<file path="config.mk">
export PLATFORM = ihp-sg13g2
export DESIGN_NAME = control_unit
export DESIGN_NICKNAME = d
export VERILOG_FILES = /design/src/rtl/control_unit.sv
export SDC_FILE = /design/constraint.sdc
export NUM_CORES = 1
export LEC_CHECK = 0
export ABC_AREA = 1
export BUFFER_PORTS_ARGS = -buffer_cell sg13g2_buf_2
export CAP_MARGIN = 5
export CORE_UTILIZATION = 42
export DETAILED_ROUTE_END_ITERATION = 10
export HOLD_SLACK_MARGIN = 0.03
export PLACE_DENSITY = 0.78
export SLEW_MARGIN = 20
export SYNTH_ARGS = -nofsm -noshare
export SYNTH_HDL_FRONTEND = slang
export SYNTH_SLANG_ARGS = --single-unit
</file>
<file path="constraint.sdc">
create_clock -name clk -period 1.2 [get_ports clk]
set_clock_uncertainty 0.2 [all_clocks]
set_input_delay 0.06 -clock clk [delete_from_list [all_inputs] [get_ports clk]]
set_output_delay 0.06 -clock clk [all_outputs]
set_load 0.02 [all_outputs]
</file>
<file path="src/rtl/control_unit.sv">
// Hardwired step sequencer for the Mini SRC CPU: fetch (T0-T2), execute (T3-T7),
// a divider wait state and halt. Opcode IR[31:27] is decoded from T3 onward.
module control_unit #(
  parameter logic [4:0] OP_ADD = 5'b00011
) (
  input  logic        clk,
  input  logic        clr_n,
  input  logic [31:0] IR,
  input  logic        calc_finished,
  input  logic        CON_output,
  input  logic        stop,
  output logic        clr,
  output logic        IncPC,
  output logic        Read,
  output logic        Write,
  output logic        Gra,
  output logic        Grb,
  output logic        Grc,
  output logic        BAout,
  output logic        CONin,
  output logic        reset_div,
  output logic        Rin,
  output logic        MDR_rd,
  output logic        MAR_rd,
  output logic        HI_rd,
  output logic        LO_rd,
  output logic        Zhi_rd,
  output logic        Zlo_rd,
  output logic        PC_rd,
  output logic        Out_rd,
  output logic        Y_rd,
  output logic        IR_rd,
  output logic        R_out,
  output logic        MDR_out,
  output logic        HI_out,
  output logic        LO_out,
  output logic        Zlo_out,
  output logic        Zhi_out,
  output logic        PC_out,
  output logic        In_out,
  output logic        C_out,
  output logic [4:0]  op_sel,
  output logic        run,
  output logic [3:0]  state_dbg
);

  typedef enum logic [3:0] {
    S_RST, S_IDLE, S_T0, S_T1, S_T2, S_T3, S_T4, S_T5, S_T6, S_T7, S_DIVW, S_HALT
  } state_t;

  typedef enum logic [4:0] {
    C_LD, C_LDI, C_ST, C_ALU, C_IMM, C_DIV, C_MUL, C_NEG, C_BR, C_JR,
    C_JAL, C_IN, C_OUT, C_MFHI, C_MFLO, C_NOP, C_HALT
  } iclass_t;

  state_t      state;
  state_t      next_state;
  iclass_t     iclass;
  logic [4:0]  opcode;
  logic        unused_ir_bits;

  assign opcode         = IR[31:27];
  assign unused_ir_bits = ^IR[26:0];
  assign state_dbg      = state;

  always_ff @(posedge clk or negedge clr_n) begin
    if (!clr_n) state <= S_RST;
    else        state <= next_state;
  end

  // Opcode to instruction class; undefined codes behave as nop.
  always_comb begin
    iclass = C_NOP;
    case (opcode)
      5'b00000: iclass = C_LD;
      5'b00001: iclass = C_LDI;
      5'b00010: iclass = C_ST;
      5'b00011, 5'b00100, 5'b00101, 5'b00110, 5'b00111,
      5'b01000, 5'b01001, 5'b01010, 5'b01011: iclass = C_ALU;
      5'b01100, 5'b01101, 5'b01110: iclass = C_IMM;
      5'b01111: iclass = C_DIV;
      5'b10000: iclass = C_MUL;
      5'b10001, 5'b10010: iclass = C_NEG;
      5'b10011: iclass = C_BR;
      5'b10100: iclass = C_JR;
      5'b10101: iclass = C_JAL;
      5'b10110: iclass = C_IN;
      5'b10111: iclass = C_OUT;
      5'b11000: iclass = C_MFHI;
      5'b11001: iclass = C_MFLO;
      5'b11011: iclass = C_HALT;
      default:  iclass = C_NOP;
    endcase
  end

  always_comb begin
    next_state = state;
    clr = 1'b0; IncPC = 1'b0; Read = 1'b0; Write = 1'b0;
    Gra = 1'b0; Grb = 1'b0; Grc = 1'b0; BAout = 1'b0; CONin = 1'b0;
    reset_div = 1'b0; Rin = 1'b0;
    MDR_rd = 1'b0; MAR_rd = 1'b0; HI_rd = 1'b0; LO_rd = 1'b0; Zhi_rd = 1'b0;
    Zlo_rd = 1'b0; PC_rd = 1'b0; Out_rd = 1'b0; Y_rd = 1'b0; IR_rd = 1'b0;
    R_out = 1'b0; MDR_out = 1'b0; HI_out = 1'b0; LO_out = 1'b0; Zlo_out = 1'b0;
    Zhi_out = 1'b0; PC_out = 1'b0; In_out = 1'b0; C_out = 1'b0;
    op_sel = 5'b00000;
    run = !(state == S_RST || state == S_IDLE || state == S_HALT);

    case (state)
      S_RST: begin
        clr        = 1'b1;
        next_state = S_T0;
      end
      S_IDLE: begin
        if (!stop) next_state = S_T0;
      end
      S_T0: begin
        if (stop) begin
          next_state = S_IDLE;
        end else begin
          PC_out = 1'b1; MAR_rd = 1'b1; IncPC = 1'b1;
          next_state = S_T1;
        end
      end
      S_T1: begin
        Read = 1'b1; MDR_rd = 1'b1;
        next_state = S_T2;
      end
      S_T2: begin
        MDR_out = 1'b1; IR_rd = 1'b1;
        next_state = S_T3;
      end
      S_T3: begin
        next_state = S_T4;
        case (iclass)
          C_ALU, C_IMM: begin Grb = 1'b1; R_out = 1'b1; Y_rd = 1'b1; end
          C_NEG: begin
            Grb = 1'b1; R_out = 1'b1; Zlo_rd = 1'b1; op_sel = opcode;
          end
          C_MUL, C_DIV: begin Gra = 1'b1; R_out = 1'b1; Y_rd = 1'b1; end
          C_LD, C_LDI, C_ST: begin Grb = 1'b1; BAout = 1'b1; Y_rd = 1'b1; end
          C_BR: begin Gra = 1'b1; R_out = 1'b1; CONin = 1'b1; end
          C_JAL: begin PC_out = 1'b1; Grb = 1'b1; Rin = 1'b1; end
          C_JR: begin
            Gra = 1'b1; R_out = 1'b1; PC_rd = 1'b1; next_state = S_T0;
          end
          C_IN: begin
            In_out = 1'b1; Gra = 1'b1; Rin = 1'b1; next_state = S_T0;
          end
          C_OUT: begin
            Gra = 1'b1; R_out = 1'b1; Out_rd = 1'b1; next_state = S_T0;
          end
          C_MFHI: begin
            HI_out = 1'b1; Gra = 1'b1; Rin = 1'b1; next_state = S_T0;
          end
          C_MFLO: begin
            LO_out = 1'b1; Gra = 1'b1; Rin = 1'b1; next_state = S_T0;
          end
          C_HALT:  next_state = S_HALT;
          default: next_state = S_T0;
        endcase
      end
      S_T4: begin
        next_state = S_T5;
        case (iclass)
          C_ALU: begin
            Grc = 1'b1; R_out = 1'b1; Zlo_rd = 1'b1; op_sel = opcode;
          end
          C_IMM: begin C_out = 1'b1; Zlo_rd = 1'b1; op_sel = opcode; end
          C_NEG: begin
            Zlo_out = 1'b1; Gra = 1'b1; Rin = 1'b1; next_state = S_T0;
          end
          C_MUL: begin
            Grb = 1'b1; R_out = 1'b1; Zhi_rd = 1'b1; Zlo_rd = 1'b1;
            op_sel = opcode;
          end
          C_DIV: begin
            Grb = 1'b1; R_out = 1'b1; reset_div = 1'b1; op_sel = opcode;
            next_state = S_DIVW;
          end
          C_LD, C_LDI, C_ST: begin C_out = 1'b1; Zlo_rd = 1'b1; op_sel = OP_ADD; end
          C_BR: begin PC_out = 1'b1; Y_rd = 1'b1; end
          C_JAL: begin
            Gra = 1'b1; R_out = 1'b1; PC_rd = 1'b1; next_state = S_T0;
          end
          default: next_state = S_T0;
        endcase
      end
      // Operands stay on the bus until the divider reports completion.
      S_DIVW: begin
        Grb = 1'b1; R_out = 1'b1; op_sel = opcode;
        if (calc_finished) begin
          Zhi_rd = 1'b1; Zlo_rd = 1'b1;
          next_state = S_T5;
        end
      end
      S_T5: begin
        next_state = S_T0;
        case (iclass)
          C_ALU, C_IMM, C_LDI: begin Zlo_out = 1'b1; Gra = 1'b1; Rin = 1'b1; end
          C_MUL, C_DIV: begin Zlo_out = 1'b1; LO_rd = 1'b1; next_state = S_T6; end
          C_LD, C_ST: begin Zlo_out = 1'b1; MAR_rd = 1'b1; next_state = S_T6; end
          C_BR: begin
            C_out = 1'b1; Zlo_rd = 1'b1; op_sel = OP_ADD; next_state = S_T6;
          end
          default: next_state = S_T0;
        endcase
      end
      S_T6: begin
        next_state = S_T0;
        case (iclass)
          C_MUL, C_DIV: begin Zhi_out = 1'b1; HI_rd = 1'b1; end
          C_LD: begin Read = 1'b1; MDR_rd = 1'b1; next_state = S_T7; end
          C_ST: begin Gra = 1'b1; R_out = 1'b1; MDR_rd = 1'b1; next_state = S_T7; end
          C_BR: begin
            if (CON_output) begin Zlo_out = 1'b1; PC_rd = 1'b1; end
          end
          default: next_state = S_T0;
        endcase
      end
      S_T7: begin
        next_state = S_T0;
        case (iclass)
          C_LD:    begin MDR_out = 1'b1; Gra = 1'b1; Rin = 1'b1; end
          C_ST:    Write = 1'b1;
          default: next_state = S_T0;
        endcase
      end
      S_HALT:  next_state = S_HALT;
      default: next_state = S_RST;
    endcase
  end

endmodule

</file>
==> metrics.csv, run 1 <==
metric;value;unit
syn_avg_cell_area;9.097;um^2
gp_congestion;0.4931;
synth_ff_type;dfrbpq_1;
synth_seq_cells;4;
root_buffer;buf_2;
synth_warnings;1;
yosys-top-cells-count;43 x nor2_1, 32 x inv_1, 31 x nand2_1;
ys_seq_area_share;10.07;%
place_ws;-0.3120;ns
htree_levels;1;
synthCells;214;
grt_max_degree;9;
num_rows;17;
worst-ep-kind;primary output;
yosys-top-cells-area;nor2_1 16%, nand2_1 12%, nand3_1 11%;
dpl.hpwl;5.622;mm
cts_buffers;3;
die_x;103.1;um
start_util;44.76;%
lastStage;global routing (5_1_grt);
io_pins;77;
cts.sinks;4;
grt_antenna_before_repair;0;
tool.error;[ERROR DPL-0033] detailed placement checks failed during check placement.;
yosys.area.top_type;nor2_1;
port-buffer-count;49;
clockBufferDepth;2;
status;aborted with a tool error;
netlist_area;1947;um^2
die_h;103.1;um
synth.top_cell.area_share;16.03;%
synth.distinct_cells;26;
grt-worst-endpoint;Gra;
syn_nets;251;
yosys.cell_count.top_type;nor2_1;
-- metrics by stage --
| step | util, % | TNS (ns) | cell area, um^2 | hold WS (ns) | cells |
|---|---|---|---|---|---|
| after CTS | 88.32 | -5.906 | 3841 | 0.2234 | 380 |
| after detailed placement | 71.92 | -6.841 | 3128 | 0.06409 | 348 |
| after global placement | 71.92 | -6.040 | 3128 | 0.06257 | 348 |
| after floorplan | - | -0.4978 | 2061 | -0.04299 | 214 |
-- what timing repair did --
item,4_1_cts
endpoints found under the hold margin,6
hold buffers,3
setup endpoints to repair,38
gates resized for setup,77
setup buffers,30
pin swaps,40
-- kinds of logic after synthesis --
group	synth area share, %
xor+xnor	0.7456
compound gates	9.599
simple gates	67.85
flops	10.07
buf+inv	11.74
==> run 2, diff against run 1 <==
CORE_AREA = 18 18 109 112   (was default)
CORE_UTILIZATION = default   (was 42)
DIE_AREA = 0 0 127 130   (was default)
HOLD_SLACK_MARGIN = default   (was 0.03)
PLACE_DENSITY = default   (was 0.78)
PLACE_DENSITY_LB_ADDON = 0.15   (was default)
clock period = 1.56 ns   (was 1.2 ns; I/O delays follow)
==> run 2 against run 1 <==
  * The run now ends clean
  * Synthesized cell count stayed put
  * Area after synthesis stayed put
==> metrics.csv, run 2 <==
metric;value;unit
status;complete, no violations;
synth_seq_cells;4;
ant_nets;0;
tap_cells;0;
grt_remaining_overflow;0;
clockPowerShare;8.7;%
die_h;130;um
drive_gt1_share;35.45;%
holdCritPathClass;input pin to output pin;
timing.final.crit_share;99.88;%
yosys.cell_count.top_type;nor2_1;
arrival;1.28;ns
syn_avg_cell_area;9.097;um^2
slew_violations;0;
synth.top_cell.area_share;16.03;%
finalCriticalPeriod;1.558;ns
largest_reg_flops;4;
synth_ff_type;dfrbpq_1;
final_cell_mix;69 x buf_1, 56 x buf_2, 33 x nor2_1;
p_seq_share;21.3;%
r2r-start;state_dbg[0]$_DFFE_PN0P_;
worstSetupPathType;input pin to output pin;
dieArea;16510;um^2
finalWorstSetupSlack;0.001870;ns
p_leak;0.3222;uW
dpl.hpwl;5.666;mm
fmax;641.8;MHz
p_sw_share;48.14;%
cts_buffers;3;
first_pass_iters;4;
cp_cell_sequence;buf_2 -> nand2_2 -> nand3_1 -> nand3_1 -> nor2_2 -> nand3_1 -> nand2_2 -> buf_1 -> nor2_2 -> nor2_1 -> nor2b_2 -> nand2_1 -> buf_2;
io_pins;77;
gp_congestion;0.4967;
grt_pass1_vias;1700;
wirelength;6.859;mm
grt_max_degree;8;
port-buffer-count;49;
grt_pass1_wl;10.41;mm
num_antenna_cells;0;
clockBufferDepth;2;
cp_max_fo;6;
track_usage;5.487;%
relSlewSlack;91.84;%
netlist_area;1947;um^2
vias;1725;
crit_family;simple AND/OR/NAND/NOR gates;
synthCells;214;
cts.sinks;4;
cap_viol_max_count;0;
power_density;338.2;nW/um^2
nNetsFinal;386;
final_common_cell;buf_1;
num_rows;24;
crit_start;IR[27];
vias_per_cell;4.971;
worst-path-buf-inv;3;
critical_path_required;1.28;ns
tightest_slew;0.2045;ns
power.internal;568.6;uW
syn_nets;251;
yosys.area.top_type;nor2_1;
crit_path_end_kind;output pin;
yosys-top-cells-count;43 x nor2_1, 32 x inv_1, 31 x nand2_1;
grt_antenna_before_repair;0;
synth.distinct_cells;26;
die_x;127;um
min_from;IR[29];
synth_warnings;1;
cp-start-kind;input pin;
insertion_delay;0.15;ns
drv_fanout;0;
drtIter0Drc;90;
yosys-top-cells-area;nor2_1 16%, nand2_1 12%, nand3_1 11%;
wl_per_cell;19.77;um
grt_setup_unrepaired;yes;
ys_seq_area_share;10.07;%
design.core.area;8230;um^2
max_stage_delay;0.18;ns
drc_errors;0;
cpMostUsedCell;nand3_1;
setup_viol;0;
peakVddDrop;4.641;mV
cts_tree;done;
root_buffer;buf_4;
htree_levels;1;
syn2layout_area_growth;66.64;%
p_switching;528.2;uW
place_ws;-0.03078;ns
finalHoldViolations;0;
start_util;23.66;%
utilization;39.42;%
worst_path_max_delay_cell;nor2_2;
comb_power_share;70.0;%
## run 2: cell counts after synthesis
Identical to the previous run, type by type.
## run 2: area by class of cell
class / count / area (um^2)
inverters: 38 / 226.8
clock buffers: 3 / 43.55
multi-input cells: 171 / 1635
fillers: 594 / 4986
repair buffers: 131 / 1141
flip-flops and latches: 4 / 197.8
## run 2: layer usage
metal   GRT usage, %  up-vias  wire [um]
Metal5             0        -          0
Metal4             0        0        133
Metal3         8.341       31       2828
Metal2         14.21      745       3897
Metal1             -      949          -
## run 2: cells by family (layout without fill, tap and decap cells)
group                  after synthesis  after routing  synth area share (%)
flip-flops                           4              4                 10.07
buffers and inverters               39            172                 11.74
XOR/XNOR                             1              1                0.7456
AND/OR/NAND/NOR                    151            151                 67.85
AO/OA/AOI/OAI                       19             19                 9.599
## run 2: final timing paths
kind                       depth (start not counted)  slack [ns]                       end
min in group asynchronous                          2        0.28  state_dbg[0]$_DFFE_PN0P_
min                                                4        0.19                 op_sel[2]
max in group asynchronous                          2        0.86  state_dbg[3]$_DFFE_PN0P_
min reg2reg                                        4        0.27  state_dbg[1]$_DFFE_PN0P_
max reg2reg                                       11        0.19  state_dbg[0]$_DFFE_PN0P_
max                                               13       0.002                    Zlo_rd
## run 2: power groups by stage
stage	sequential, uW	combinational [uW]	clock (uW)
2_1_floorplan	251	391	0
3_3_place_gp	231	700	0
3_5_place_dp	229	702	0
4_1_cts	229	732	96.7
5_1_grt	240	847	104
6_report	234	768	95.1
## run 2: tightest hold or removal path, cell delays in order
cell and delay (ns):
buf_8 0.06, inv_1 0.04, nor2_1 0.04, buf_2 0.09
## run 2: timing repair
action,in CTS,in global routing
setup endpoints to repair,6,31
setup buffers,23,9
hold buffers,3,0
pin swaps,6,13
resized for setup,9,28
cloned,0,0
hold endpoints to repair,6,0
## run 2: stage by stage
stage | area, um^2 | hold WS, ns | std cells | total power, uW | TNS (ns)
global route | 3244 | 0.1985 | 347 | 1191 | -1.144
global placement | 2747 | 0.08002 | 311 | 931.0 | -0.1053
finish | 3244 | 0.1872 | 347 | 1097 | 0
floorplan | 1947 | -0.02499 | 214 | 642.2 | 0
detailed placement | 2747 | 0.08227 | 311 | 930.9 | -0.1040
CTS | 3061 | 0.1911 | 340 | 1058 | 0
Note: power is estimated with default switching activity, not from simulation.
==> run 3, diff against run 2 <==
ABC_AREA = default   (was 1)
CTS_CLUSTER_DIAMETER = 40   (was default)
clock period = 1.5 ns   (was 1.56 ns; I/O delays follow)
==> run 3 against run 2 <==
  * The run now ends with setup timing unresolved
  * Routed wire length grew 9.9%
  * Die area is the same
  * Critical path depth shrank 5
  * First-iteration DRC count shrank 22%
  * Clock power grew 4.4%
  * Cell count shrank 14%
  * Worst setup slack lost 0.030 ns
  * Global-route usage grew 0.60 points
  * Worst hold slack lost 0.17 ns
==> metrics.csv, run 3 <==
metric;value;unit
tns;-0.05035;ns
grt_pass1_vias;1851;
vias;1808;
final.fill_count;593;
vias_per_cell;6.088;
wirelength;7.538;mm
clockBufferDepth;2;
nNetsFinal;336;
p_sw_share;46.25;%
cts_buffers;3;
critical_path_required;1.22;ns
htree_levels;1;
cts_tree;done;
status;complete, but fails checks;
dieArea;16510;um^2
worst_path_max_delay_cell;a221oi_1;
insertion_delay;0.15;ns
synth_seq_cells;4;
root_buffer;buf_4;
cp_max_fo;4;
syn_avg_cell_area;10.39;um^2
synth_warnings;1;
track_usage;6.083;%
timing.final.crit_share;101.9;%
yosys.area.top_type;dfrbpq_1;
yosys.cell_count.top_type;nor2_1;
peakVddDrop;2.455;mV
finalWorstSetupSlack;-0.02814;ns
routed-wl-metal4;290;um
grt_pass1_wl;11.68;mm
io_pins;77;
p_leak;0.3339;uW
finalHoldViolations;0;
grt_setup_unrepaired;yes;
cap_viol_max_count;0;
drtIter0Drc;70;
die_x;127;um
holdCritPathClass;input pin to flop;
dpl.hpwl;6.138;mm
syn_nets;237;
holdWs;0.01467;ns
tightest_slew;0.2330;ns
p_switching;616.4;uW
final_common_cell;buf_2;
worstSetupPathType;flop to output pin;
first_pass_iters;4;
relSlewSlack;90.71;%
p_seq_share;18.2;%
wl_metal3;3.582;mm
clk_pin_slew;0.03;ns
cp_cell_sequence;nor2b_2 -> buf_1 -> buf_1 -> nand4_1 -> nand3_1 -> a221oi_1 -> nand3_1 -> buf_2;
slew_violations;0;
grt_remaining_overflow;0;
setup_viol;2;
design.core.area;8230;um^2
synth_ff_type;dfrbpq_1;
power_density;439.3;nW/um^2
gp_congestion;0.4923;
max_stage_delay;0.24;ns
fmax;654.4;MHz
tap_cells;0;
grt_antenna_before_repair;0;
yosys-top-cells-area;dfrbpq_1 9.4%, nor2_1 7.7%, a21oi_1 7.4%;
synth.distinct_cells;31;
ant_nets;0;
die_h;130;um
num_rows;24;
cp-start-kind;flop;
finalCriticalPeriod;1.528;ns
ys_seq_area_share;9.433;%
port-buffer-count;49;
final_cell_mix;55 x buf_2, 47 x buf_1, 20 x nor2_1;
largest_reg_flops;4;
wl_metal2;3.665;mm
synthCells;200;
yosys-top-cells-count;22 x nor2_1, 17 x a21oi_1, 17 x o21ai_1;
grt_max_degree;9;
comb_power_share;74.4;%
synth.top_cell.area_share;9.433;%
start_util;25.24;%
power.internal;716.0;uW
drive_gt1_share;28.96;%
num_antenna_cells;0;
drc_errors;0;
crit_path_end_kind;output pin;
clockPowerShare;7.4;%
wl_per_cell;25.38;um
drv_fanout;0;
arrival;1.25;ns
syn2layout_area_growth;46.03;%
cts.sinks;4;
netlist_area;2077;um^2
violations;setup timing;
## run 3: cell types whose count changed after synthesis, sizes merged, moves of 6 or more
cell and delta:
nor2b +6, nand2 -26, buf +16, nand4 +9, nand3 -10, inv -33
nand2b +10, a221oi +7, o21ai +6, nor3 -7, nor2 -26, a22oi +6
a21oi +10
## run 3: layout make-up
| cell class | instances | area [um^2] | share of cell area, % |
|---|---|---|---|
| multi-input cells | 174 | 1735 | 57.18 |
| clock buffers | 3 | 43.55 | 1.435 |
| inverters | 5 | 27.22 | 0.8971 |
| repair buffers | 111 | 1029 | 33.91 |
| flip-flops and latches | 4 | 199.6 | 6.579 |
## run 3: worst max-delay path, delay by kind of cell, from the launching register on
family	cells	cell delay (ns)
AO/OA/AOI/OAI	1	0.24
AND/OR/NAND/NOR	4	0.34
buffers and inverters	3	0.30
flip-flops	1	0.21
## run 3: repair_timing
item                                    in CTS  in global routing
hold buffers                                 2                  0
setup buffers                                7                 10
endpoints found under the setup margin      10                 14
hold endpoints to repair                     6                  0
gates resized for setup                     11                  9
pin swaps                                    6                 11
## run 3: power groups by stage
stage	sequential (uW)	clock (uW)	combinational [uW]
3_5_place_dp	241	0	869
5_1_grt	249	109	1090
4_1_cts	246	101	940
3_3_place_gp	241	0	872
2_1_floorplan	262	0	506
6_report	242	99.3	991
## run 3: kinds of logic after synthesis
group | Yosys count | share of synthesized area (%)
muxes | 1 | 0.8735
DFF | 4 | 9.433
buffers and inverters | 22 | 9.870
and+or+nand+nor | 120 | 53.28
AOI/OAI and AO/OA | 53 | 26.54
## run 3: worst paths after layout
check                      cells after the start                       end  slack, ns                     start
max in group asynchronous                      2  state_dbg[3]$_DFFE_PN0P_       0.80                     clr_n
setup reg to reg                               6  state_dbg[2]$_DFFE_PN0P_       0.18  state_dbg[2]$_DFFE_PN0P_
hold reg to reg                                4  state_dbg[0]$_DFFE_PN0P_       0.34  state_dbg[0]$_DFFE_PN0P_
setup / recovery                               8                       Gra      -0.03  state_dbg[3]$_DFFE_PN0P_
min in group asynchronous                      2  state_dbg[1]$_DFFE_PN0P_       0.28                     clr_n
hold / removal                                 3  state_dbg[1]$_DFFE_PN0P_       0.01                      stop
## run 3: stage by stage
stage               power, uW  setup slack [ns]  area (um^2)  util [%]  cells
floorplan               768.4           0.08190         2077         -    200
global placement         1113           0.04036         2716     33.00    277
detailed placement       1110           0.04690         2716     33.00    277
CTS                      1287          -0.02726         2907     35.32    289
global route             1445           -0.1368         3034     36.86    297
finish                   1333          -0.02814         3034     36.86    297
## run 3: layer usage
metal	up-vias	share of wire [%]	global-route usage (%)
Metal1	922	-	-
Metal2	833	49	14.57
Metal3	53	48	10.17
Metal4	0	3.8	0
Metal5	-	0	0
==> run 4, diff against run 3 <==
ABC_AREA = 1   (was default)
==> run 4 against run 3 <==
  * The run still ends with setup timing unresolved
  * Sequential cell count unchanged
  * Critical path depth up 8
  * Largest power group unchanged
  * Critical endpoint unchanged
  * Cell count up 20%
  * Non-clock buffer count up 30
  * Register-to-register slack worse by 0.04 ns
  * Worst hold slack better by 0.23 ns
  * First-iteration DRC count down 1.4%
  * Core utilization up 5.9 points
  * Highest routed layer unchanged
  * Worst setup slack worse by 0.015 ns
==> metrics.csv, run 4 (same netlist as run 2, synthesis figures left out) <==
metric;value;unit
finalWorstSetupSlack;-0.04326;ns
grt_max_degree;9;
crit_path_end_kind;output pin;
status;complete, but fails checks;
cts.sinks;4;
num_antenna_cells;0;
syn2layout_area_growth;80.71;%
insertion_delay;0.15;ns
grt_pass1_vias;1669;
power_density;335.2;nW/um^2
clockBufferDepth;2;
dpl.hpwl;5.613;mm
fmax;648.0;MHz
root_buffer;buf_4;
first_pass_iters;4;
slew_violations;0;
final_cell_mix;75 x buf_1, 51 x buf_2, 28 x nor2_1;
routed-wl-metal4;243;um
grt_setup_unrepaired;yes;
setup_viol;9;
io_pins;77;
critical_path_required;1.22;ns
arrival;1.27;ns
peakVddDrop;6.405;mV
largest_reg_flops;4;
wl_metal2;3.787;mm
worstSetupPathType;input pin to output pin;
cap_viol_max_count;0;
wl_metal3;2.729;mm
wl_per_cell;18.94;um
num_rows;24;
place_ws;-0.1210;ns
crit_family;buffers and inverters;
tightest_slew;0.2141;ns
worst_path_max_delay_cell;buf_2;
vias_per_cell;4.807;
drtIter0Drc;69;
drc_errors;0;
die_h;130;um
gp_congestion;0.4995;
total_power;1179;uW
cts_buffers;3;
cp-start-kind;input pin;
ant_nets;0;
finalCriticalPeriod;1.543;ns
p_leak;0.3120;uW
grt_remaining_overflow;0;
dieArea;16510;um^2
cpMostUsedCell;buf_2;
cp_max_fo;4;
wirelength;6.760;mm
vias;1716;
die_x;127;um
holdWs;0.2450;ns
violations;setup timing;
track_usage;5.382;%
grt_pass1_wl;10.28;mm
finalHoldViolations;0;
relSlewSlack;91.46;%
final_common_cell;buf_1;
grt_antenna_before_repair;0;
r2r_slack;0.14;ns
cp_cell_sequence;buf_16 -> nor2_2 -> nand2_2 -> buf_2 -> nand2_2 -> inv_2 -> a21oi_2 -> buf_2 -> nand3_1 -> buf_4 -> buf_1 -> nor3_2 -> buf_2 -> nor3_2 -> nand4_1 -> buf_2;
htree_levels;1;
cts_tree;done;
nNetsFinal;396;
design.core.area;8230;um^2
max_stage_delay;0.11;ns
timing.final.crit_share;102.9;%
start_util;23.66;%
drv_fanout;0;
tap_cells;0;
port-buffer-count;49;
drive_gt1_share;38.94;%
holdCritPathClass;input pin to output pin;
worst-path-buf-inv;8;
-- run 4: metrics by stage --
stage               std cells  utilization, %  TNS (ns)  instance area (um^2)
floorplan                 214               -         0                  1947
global placement          320           34.13    -1.160                  2809
detailed placement        320           34.13    -1.376                  2809
CTS                       343           38.43   -0.2325                  3163
global route              357           42.75    -2.324                  3518
finish                    357           42.75   -0.1738                  3518
-- run 4: power by group --
group / switching [uW] / internal [uW]
clock: 26.6 / 72.5
combinational: 512 / 342
sequential: 20.4 / 206
-- run 4: path summary, 6_finish.rpt --
check | from | depth (start not counted) | endpoint
hold / removal | IR[29] | 5 | op_sel[2]
min in group asynchronous | clr_n | 2 | state_dbg[1]$_DFFE_PN0P_
hold reg to reg | state_dbg[1]$_DFFE_PN0P_ | 4 | state_dbg[1]$_DFFE_PN0P_
setup reg to reg | state_dbg[3]$_DFFE_PN0P_ | 11 | state_dbg[0]$_DFFE_PN0P_
setup / recovery | IR[30] | 16 | Gra
max in group asynchronous | clr_n | 2 | state_dbg[2]$_DFFE_PN0P_
-- run 4: repair_timing --
action                                  CTS  global route
endpoints found under the setup margin   22            35
hold buffers                              3             0
pin swaps                                13            19
setup buffers                            19            17
endpoints found under the hold margin     6             0
resized for setup                        21            41
-- run 4: cell type report --
type,instances,area (um^2)
clock buffers,3,43.55
fillers,579,4712
inverters,38,237.7
multi-input cells,171,1686
flip-flops and latches,4,196.0
repair buffers,141,1355
-- run 4: layer usage --
metal / part of all wire [%] / vias to the layer above / global-route usage [%]
Metal2: 56 / 715 / 14.10
Metal1: - / 967 / -
Metal5: 0 / - / 0
Metal3: 40 / 34 / 8.057
Metal4: 3.6 / 0 / 0
-- run 4: tightest hold or removal path: stages --
cell and delay (ns):
buf_16 0.06, buf_2 0.07, inv_1 0.05, nor2_2 0.04, buf_8 0.08
